--- config.mk ---
export PLATFORM = ihp-sg13g2
export DESIGN_NAME = muldiv_sequencer
export DESIGN_NICKNAME = d
export VERILOG_FILES = /design/src/rtl/muldiv_sequencer.sv
export SDC_FILE = /design/constraint.sdc
export NUM_CORES = 1
export LEC_CHECK = 0
export BUFFER_PORTS_ARGS = -buffer_cell sg13g2_buf_4
export CAP_MARGIN = 20
export CORE_AREA = 18 18 81 84
export DETAILED_ROUTE_END_ITERATION = 6
export DIE_AREA = 0 0 99 102
export PLACE_DENSITY = 0.46
export SYNTH_ARGS = -nofsm -noshare
export SYNTH_HDL_FRONTEND = slang
export SYNTH_SLANG_ARGS = --single-unit
--- constraint.sdc ---
create_clock -name clk -period 1 [get_ports clk]
set_clock_uncertainty 0.2 [all_clocks]
set_input_delay 0.2 -clock clk [delete_from_list [all_inputs] [get_ports clk]]
set_output_delay 0.2 -clock clk [all_outputs]
set_load 0.05 [all_outputs]
--- src/rtl/muldiv_sequencer.sv ---
// ============================================================================
//  Module      : muldiv_sequencer
//  Description : Multicycle controller for the iterative mult/div unit.
//                Optional macro MULDIV_EARLY_EXIT_EN ends mult once the
//                remaining multiplier is zero.
//  Revision    : 1.0 - initial release
// ============================================================================
`default_nettype none

module muldiv_sequencer #(
    parameter int ITER  = 32,
    parameter int CNT_W = 6
) (
    input  logic             clk,
    input  logic             reset_n,
    input  logic             Start,
    input  logic [1:0]       OpSel,
    input  logic             DivisorZero,
    input  logic             MplierZero,
    output logic             Busy,
    output logic             LoadOps,
    output logic             StepMul,
    output logic             StepDiv,
    output logic             HiLoWrite,
    output logic             DivZeroExc,
    output logic             Done,
    output logic [CNT_W-1:0] IterCount
);

    localparam logic [1:0]       c_OP_MULT = 2'b00;
    localparam logic [1:0]       c_OP_RSVD = 2'b11;
    localparam logic [CNT_W-1:0] c_LAST    = CNT_W'(ITER - 1);

    typedef enum logic [2:0] {
        S_IDLE  = 3'd0,
        S_LOAD  = 3'd1,
        S_RUN   = 3'd2,
        S_WRITE = 3'd3,
        S_EXC   = 3'd4
    } state_t;

    state_t           r_state;
    state_t           w_state_next;
    logic [1:0]       r_op;
    logic [CNT_W-1:0] r_cnt;
    logic             w_is_mult;
    logic             w_early_exit;

    assign w_is_mult = (r_op == c_OP_MULT);

`ifdef MULDIV_EARLY_EXIT_EN
    // Remaining multiplier bits are all zero: further steps would only add zero.
    assign w_early_exit = (r_state == S_RUN) && w_is_mult && MplierZero;
`else
    logic w_unused_mplier;
    assign w_unused_mplier = MplierZero;
    assign w_early_exit    = 1'b0;
`endif

    always_ff @(posedge clk or negedge reset_n) begin
        if (!reset_n) begin
            r_state <= S_IDLE;
            r_op    <= c_OP_MULT;
            r_cnt   <= '0;
        end else begin
            r_state <= w_state_next;
            if (r_state == S_IDLE && Start && OpSel != c_OP_RSVD) begin
                r_op <= OpSel;
            end
            if (r_state == S_LOAD) begin
                r_cnt <= '0;
            end else if (r_state == S_RUN && r_cnt != c_LAST) begin
                r_cnt <= r_cnt + 1'b1;
            end
        end
    end

    always_comb begin
        w_state_next = r_state;
        case (r_state)
            S_IDLE: begin
                if (Start && OpSel != c_OP_RSVD) begin
                    w_state_next = S_LOAD;
                end
            end
            S_LOAD: begin
                if (!w_is_mult && DivisorZero) begin
                    w_state_next = S_EXC;
                end else begin
                    w_state_next = S_RUN;
                end
            end
            S_RUN: begin
                if (w_early_exit || r_cnt == c_LAST) begin
                    w_state_next = S_WRITE;
                end
            end
            S_WRITE: w_state_next = S_IDLE;
            S_EXC:   w_state_next = S_IDLE;
            default: w_state_next = S_IDLE;
        endcase
    end

    always_comb begin
        Busy       = (r_state != S_IDLE);
        LoadOps    = (r_state == S_LOAD);
        StepMul    = (r_state == S_RUN) && w_is_mult && !w_early_exit;
        StepDiv    = (r_state == S_RUN) && !w_is_mult;
        HiLoWrite  = (r_state == S_WRITE);
        DivZeroExc = (r_state == S_EXC);
        Done       = (r_state == S_WRITE) || (r_state == S_EXC);
    end

    assign IterCount = r_cnt;

endmodule

`default_nettype wire

== Word level (Yosys, flattened, before mapping) ==
Index checks and enable logic that the tools add are counted.

* Add/subtract/negate cells: 1
* Equality and inequality tests: 9
* Muxes and demuxes: 6
* Reductions and logical operators: 14

{| class="wikitable"
|+ Operator list
! kind !! count
|-
| 2-to-1 mux 6 bit || 2
|-
| 2-to-1 mux 3 bit || 3
|-
| case mux 3 bit (3 select lines) || 1
|-
| logical AND 1 bit || 7
|-
| adder 6 x 1 -> 6 bit, second input constant || 1
|-
| == test 3 x 2 -> 1 bit, second input constant || 2
|-
| == test 6 x 5 -> 1 bit, second input constant || 1
|-
| inequality test 6 x 5 -> 1 bit, second input constant || 1
|-
| inequality test 2 x 1 -> 1 bit, second input constant || 2
|-
| == test 3 x 1 -> 1 bit, second input constant || 1
|-
| == test 3 bit, second input constant || 1
|-
| logical NOT 3 bit || 1
|-
| nonzero test 3 bit || 1
|-
| logical NOT 2 bit || 1
|-
| inequality test 2 bit, second input constant || 1
|-
| AND reduction 2 bit || 1
|-
| nonzero test 2 bit || 1
|-
| logical NOT 1 bit || 1
|-
| logical OR 1 bit || 1
|}

* Register bits after elaboration: 11
* Output and inout port bits: 13
* Word-level logic and storage cells: 33

== Logic depth before layout (Yosys ltp) ==
Gate-level depths: netlist of the first run.

* Depth in word-level cells: 5
* Depth in mapped cells: 5

== Worst setup path after synthesis of the first run ==
No wires, ideal clock.

* Kind: flip-flop to output port
* From: register r_state[2]
* To: output port Done
* Data arrival time: 1.124 ns
* Setup slack: -0.524 ns
* Stages on the path, launching flop included: 5
* Path buffers: 0
* Path through: dfrbpq_1 > inv_1 > nor3_1 > nor2_1 > inv_1

* Cells in the longest elaborated chain, start to end: 2

{| class="wikitable"
|+ RTL lines
! element !! line !! text
|-
| start, declared || 42 || <nowiki>state_t r_state;</nowiki>
|-
| start signal, assigned || 66 || <nowiki>r_state <= w_state_next;</nowiki>
|-
| == test 3 bit || - ||
|-
| named net DivZeroExc || 25 || <nowiki>output logic DivZeroExc,</nowiki>
|-
| logical OR 1 bit || 111 || <nowiki>Done = (r_state == S_WRITE) || (r_state == S_EXC);</nowiki>
|-
| end, declared || 26 || <nowiki>output logic Done,</nowiki>
|}

The timed path passes the listed nets, and every way through them passes these cells.

== Worst setup path after layout of the first run ==
* From: register r_state[2]
* To: output port Done

* Cells in the longest elaborated chain, start to end: 2

{| class="wikitable"
|+ RTL lines
! element !! line
|-
| == test 3 x 2 -> 1 bit or == test 3 bit (tied branches) || 111
|-
| logical OR 1 bit * || 111
|}

Mark *: on every way between the ends. The rest lies on a longest branch, timed or not.

==> results of run 1 <==
## power by group
part	total [mW]	switching, mW	internal [mW]
Combinational	1.05	0.536	0.518
Sequential	0.857	0.0637	0.794
Clock	0.156	0.0929	0.0630
## cell type report
cell class              instances  area [µm²]  share of cell area [%]
inverters                      12       74.39                   4.302
clock inverters                 1       5.443                  0.3148
multi-input cells              45       488.1                   28.23
flip-flops and latches         11       549.8                   31.79
clock buffers                   3       27.22                   1.574
repair buffers                 46       584.2                   33.79
## worst max-delay path, stage by stage (launching register included)
cell             delay [ps]
sg13g2_dfrbpq_2         210
sg13g2_inv_1             90
sg13g2_and3_1           150
sg13g2_nor2_1            50
sg13g2_inv_2             30
sg13g2_buf_4            120
## logic make-up (layout without fill, tap and decap cells)
group                  count (synthesis)  in the layout  share of synthesized area (%)
flip-flops                            11             11                          50.25
multiplexers                           2              2                          3.553
AND/OR/NAND/NOR                       32             32                          28.09
AO/OA/AOI/OAI                         11             11                          9.814
buffers and inverters                 13             62                          8.291
## per-stage QoR
step	setup TNS [ps]	area [µm²]	instances	util [%]
2_1_floorplan	-819.2	1110	69	-
6_report	-1755	1729	118	43.12
3_3_place_gp	-566.0	1508	105	37.60
3_5_place_dp	-660.6	1508	105	37.60
4_1_cts	-2060	1682	117	41.95
5_1_grt	-2952	1729	118	43.12
## state kept, by name, indices dropped and copies added, names as in the netlist
register   flops
IterCount      6
r_op           2
r_state        3
## cells in the final DEF (no fill, tap or decap), types with 3 or more instances in the layout
| master | n |
|---|---|
| sg13g2_buf_1 | 17 |
| sg13g2_buf_2 | 11 |
| sg13g2_buf_4 | 11 |
| sg13g2_buf_8 | 9 |
| sg13g2_dfrbpq_1 | 5 |
| sg13g2_dfrbpq_2 | 6 |
| sg13g2_inv_1 | 10 |
| sg13g2_nor2_1 | 8 |
| sg13g2_nor3_2 | 3 |
| sg13g2_o21ai_1 | 6 |
## routing by layer
layer | GRT usage (%) | up-vias | part of all wire (%)
Metal4 | 0 | 0 | 0
Metal3 | 4.942 | 0 | 41
Metal5 | 0 | - | 0
Metal1 | - | 335 | -
Metal2 | 8.698 | 242 | 59
## worst max-delay path by stage
stage                       from    endpoint  slack (ps)  cells after the start
floorplan             r_state[1]        Done        -180                      4
CTS                   r_state[2]        Done        -210                      5
global placement    IterCount[2]  r_state[0]         -80                      4
detailed placement  IterCount[2]  r_state[0]         -80                      4
global route          r_state[2]        Busy        -290                      5
finish                r_state[2]        Done        -210                      5
## repair_timing
action / CTS / global route
pin swaps: 14 / 10
hold endpoints to repair: 1 / 0
setup buffers: 9 / 1
endpoints found under the setup margin: 18 / 19
hold buffers: 1 / 0
cloned: 0 / 0
resized for setup: 11 / 10
==> out/metrics.cfg, run 1 <==
[status]
outcome=finished with violations
failed_checks=setup timing

[synthesis]
netlist_top_cells_area=sg13g2_dfrbpq_1 (50%), sg13g2_inv_1 (6.1%), sg13g2_nor2_1 (5.4%)
synthMostInstantiatedCell=sg13g2_inv_1
synth_cell_type_count=21
post_synth_most_frequent_cells=sg13g2_inv_1 (12), sg13g2_dfrbpq_1 (11), sg13g2_nor2_1 (8)
dominant_register_cell_in_the_synthesized_netlist=sg13g2_dfrbpq_1
post-synth-top-area-cell=sg13g2_dfrbpq_1
synthesis.area_um2=1072
ys_ff_latch=11
yosys.area.top_type_share_pct=50.25
post_synth_inst_count=69
mappedNetlistNets=76
part_of_the_yosys_area_used_for_sequential_elements_pct=50.25
synthesis.area_per_instance_um2=15.54
yosysWarningCount=1

[global_route]
grt_start_max_net_pins=8
gr-total-overflow=0
number_of_antenna_violations_at_the_first_check_in_global_routing=0
first_global_vias=645
globalRouteTotalUtil_pct=3.317
first_pass_grt_wire_length_um=3693

[sta]
final-hold-violation-count=0
timing_worst_slew_pin_value_ps=145.8
fmax_mhz=827.9
headroom_to_the_max_slew_limit_pct=94.19
min_period_over_period_pct=120.8
setup-violations-final=16
rsz_0062_raised_after_global_routing=true
final-max-slew-violation-count=0
post-route-min-period_ps=1208
finalHoldWorstSlack_ps=26.05
worst_slack_ps=-207.8
fanout_violations=0

[die]
core.rowCount=17
die-width_um=99
io_pins=20
core_um2=4010
initial_core_util_pct=26.74
floorplan.die_area_um2=10100
die-height_um=102
tapCellCount=0

[setup_path]
r2r-end=r_op[0]
critPathRequiredTime_ps=600
worst-r2r-setup-slack_ps=-100
regToRegStartpoint=r_state[0]
criticalPathCategory=reg -> out
worstPathMaxFanout=4
worst-endpoint-arrival_ps=810
worst_r2r_path_depth=6
critPathLaunchType=flop
critical_path.endpoint_type=primary output

[route]
drt_iter0_markers=46
detail-route-antenna-nets=0
metal2Wirelength_um=1346
drc=0
metal4WireLength_um=0
vias_per_cell=4.890
drt-total-wl_um=2287
metal3_wirelength_um=941
vias_after_detailed_routing=577
drtPass1Iterations=2
wl_per_cell_um=19.38

[pwr]
power-per-cell-area_nw_per_um2=1196
max-vdd-ir-drop_uv=8744
power.static_leakage_nw=153.6
p_total_mw=2.067

[cells_and_area]
num-nets-final=126
layout-area-overhead-vs-synth_pct=61.25
final_layout_size_suffix_gt1_share_pct=44.92
fill_cells=266
antennaDiodeCount=0

[place]
io_buffer_count=18
detailed_place_hpwl_um=1856
dp_slack_ps=-84.04
place_congestion=0.4556

[cts]
path_clk_slew_ps=70
cts.sinks=11
ctsHtreeMaxLevel=1
clk_root_buffer_cell=sg13g2_buf_2
cts_tree=built
clkLatencyLatePin_ps=160
num_cts_buffers=3
largest_buffer_count_on_any_clock_path=2

[worst_hold_path]
worst_min_delay_path_category=in -> async

[flow_run]
timing.max_cap.violations=0

Note: power is estimated with default switching activity, not from simulation.
==> run 2: changes to the inputs <==
Settings changed: SETUP_SLACK_MARGIN set to 0.02.
==> run 2 against run 1 <==
The run still ends with setup timing unresolved. Die area stayed put. Sequential power is 1% higher. Core utilization is 0.36 points higher. Worst hold slack worse by 23 ps. Critical path depth stayed put. Register-to-register slack hardly changed. Combinational power is 5% higher. Non-clock buffer count is 1 lower. Global-route usage hardly changed. Critical path type unchanged. Critical endpoint unchanged. Highest routed layer unchanged.
==> out/metrics.cfg, run 2 (same netlist as run 1, synthesis figures left out) <==
[worst_hold_path]
hold_path.startpoint=DivisorZero
worst_min_delay_path_category=in -> reg

[sta]
setup-violations-final=16  ; unchanged
final-max-slew-violation-count=0  ; unchanged
fanout_violations=0  ; unchanged
fmax_mhz=828.5  ; about the same
min_period_over_period_pct=120.7  ; about the same
post-route-min-period_ps=1207  ; -0.7770 ps
worst_slack_ps=-207.0  ; +0.7770 ps
timing_worst_slew_pin_value_ps=142.4  ; -3.353 ps
headroom_to_the_max_slew_limit_pct=94.32  ; +0.13 points
final-hold-violation-count=0  ; unchanged
rsz_0062_raised_after_global_routing=true

[cts]
largest_buffer_count_on_any_clock_path=2  ; unchanged
ctsHtreeMaxLevel=1  ; unchanged
cts.sinks=11  ; unchanged
path_clk_slew_ps=60  ; about the same
cts_tree=built
num_cts_buffers=3  ; unchanged
clkLatencyLatePin_ps=160  ; about the same
clk_root_buffer_cell=sg13g2_buf_2

[route]
drc=0  ; unchanged
metal3_wirelength_um=941  ; unchanged
drt-total-wl_um=2285  ; about the same
metal4WireLength_um=0  ; unchanged
vias_per_cell=4.923  ; +0.68%
wl_per_cell_um=19.53  ; +0.77%
drtPass1Iterations=4  ; +2
drt_iter0_markers=35  ; -24%
vias_after_detailed_routing=576  ; -0.17%
metal2Wirelength_um=1343  ; -0.22%
detail-route-antenna-nets=0  ; unchanged

[setup_path]
criticalPathCategory=reg -> out
critical_path.endpoint_type=primary output
worstPathMaxFanout=4  ; unchanged
worst-endpoint-arrival_ps=810  ; about the same
critPathLaunchType=flop
critPathRequiredTime_ps=600  ; about the same
regToRegStartpoint=r_state[0]
startpoint=r_state[2]

[pwr]
power_frac_comb_pct=52.0  ; +1.0 points
power.static_leakage_nw=153.5  ; about the same
power.share.clock_pct=7.3  ; -0.3 points
sw_frac_of_total_pct=32.92  ; -0.61 points
power.net_switching_mw=0.6990  ; +0.84%
power-per-cell-area_nw_per_um2=1218  ; +1.9%
cellInternalPower_mw=1.424  ; +3.7%
max-vdd-ir-drop_uv=8745  ; about the same
power.sequential.fraction_pct=40.8  ; -0.7 points

[cells_and_area]
layout_common_cells=sg13g2_buf_1 (16), sg13g2_buf_4 (11), sg13g2_buf_8 (11)
layout-area-overhead-vs-synth_pct=62.61
final_core_util_pct=43.48  ; +0.36 points
num-nets-final=125  ; -0.79%
final_layout_size_suffix_gt1_share_pct=46.15  ; +1.2 points
mostFrequentLayoutCell=sg13g2_buf_1
antennaDiodeCount=0  ; unchanged
max_reg_flops=6  ; unchanged
fill_cells=264  ; -0.75%

[place]
dp_slack_ps=-84.04  ; unchanged
place_congestion=0.4556  ; unchanged
detailed_place_hpwl_um=1856  ; unchanged
io_buffer_count=18  ; unchanged

[global_route]
first_global_vias=641  ; -0.62%
gr-total-overflow=0  ; unchanged
grt_start_max_net_pins=8  ; unchanged
first_pass_grt_wire_length_um=3700  ; +0.19%
globalRouteTotalUtil_pct=3.338  ; +0.021 points
number_of_antenna_violations_at_the_first_check_in_global_routing=0  ; unchanged

[die]
die-width_um=99  ; unchanged
io_pins=20  ; unchanged
core.rowCount=17  ; unchanged
initial_core_util_pct=26.74  ; unchanged
tapCellCount=0  ; unchanged
floorplan.die_area_um2=10100  ; unchanged
die-height_um=102  ; unchanged
core_um2=4010  ; unchanged

[flow_run]
timing.max_cap.violations=0  ; unchanged

[status]
outcome=finished with violations
failed_checks=setup timing

[run 2: changes by cell type in the layout (fill, tap and decap cells not counted), sizes merged]
cell,delta
dlygate4sd3,-1
[run 2: final cells by class]
class | count | area (µm²) | area share [%]
Clock buffer | 3 | 27.22 | 1.561
Clock inverter | 1 | 5.443 | 0.3122
Inverter | 12 | 74.39 | 4.266
Multi-Input combinational cell | 45 | 488.1 | 27.99
Sequential cell | 11 | 549.8 | 31.53
Timing Repair Buffer | 45 | 598.8 | 34.34
[run 2: timing repair]
action                     CTS  global route
cloned                       0             0
hold endpoints to repair     1             1
resized for setup           13            11
pin swaps                   14            10
setup endpoints to repair   20            20
setup buffers                9             1
[run 2: power groups by stage]
| stage | Combinational (mW) | Sequential [mW] | Clock [mW] |
|---|---|---|---|
| 4_1_cts | 1.03 | 0.857 | 0.164 |
| 6_report | 1.10 | 0.866 | 0.154 |
| 3_3_place_gp | 0.858 | 0.862 | 0 |
| 3_5_place_dp | 0.863 | 0.865 | 0 |
| 2_1_floorplan | 0.414 | 0.967 | 0 |
| 5_1_grt | 1.19 | 0.876 | 0.177 |
[run 2: layer usage]
metal,GRT usage (%),part of all wire [%],vias up
Metal1,-,-,334
Metal2,8.839,59,242
Metal3,4.905,41,0
Metal4,0,0,0
Metal5,0,0,-
[run 2: stage by stage]
step / hold WS (ps) / std cells / setup TNS (ps) / instance area (µm²) / power, mW
after floorplan: 59.91 / 69 / -819.2 / 1110 / 1.381
after global placement: 66.03 / 105 / -566.0 / 1508 / 1.720
after detailed placement: 70.34 / 105 / -660.6 / 1508 / 1.728
after CTS: -6.519 / 116 / -2060 / 1677 / 2.048
after global routing: -6.384 / 117 / -3005 / 1744 / 2.239
final: 3.309 / 117 / -1822 / 1744 / 2.123
[run 2: worst paths after layout]
path / end / slack [ps] / cells after the start
max reg2reg: r_op[0] / -110 / 6
min reg2reg: r_state[1] / 80 / 1
max: Done / -210 / 5
max in group asynchronous: r_op[1] / 390 / 2
min: r_state[2] / 3 / 3
min in group asynchronous: IterCount[2] / 30 / 1
[run 2: critical path, stage by stage (launching register included)]
cell and delay [ps]:
sg13g2_dfrbpq_2 210, sg13g2_inv_1 90, sg13g2_and3_1 150, sg13g2_nor2_1 50
sg13g2_inv_2 30, sg13g2_buf_4 120
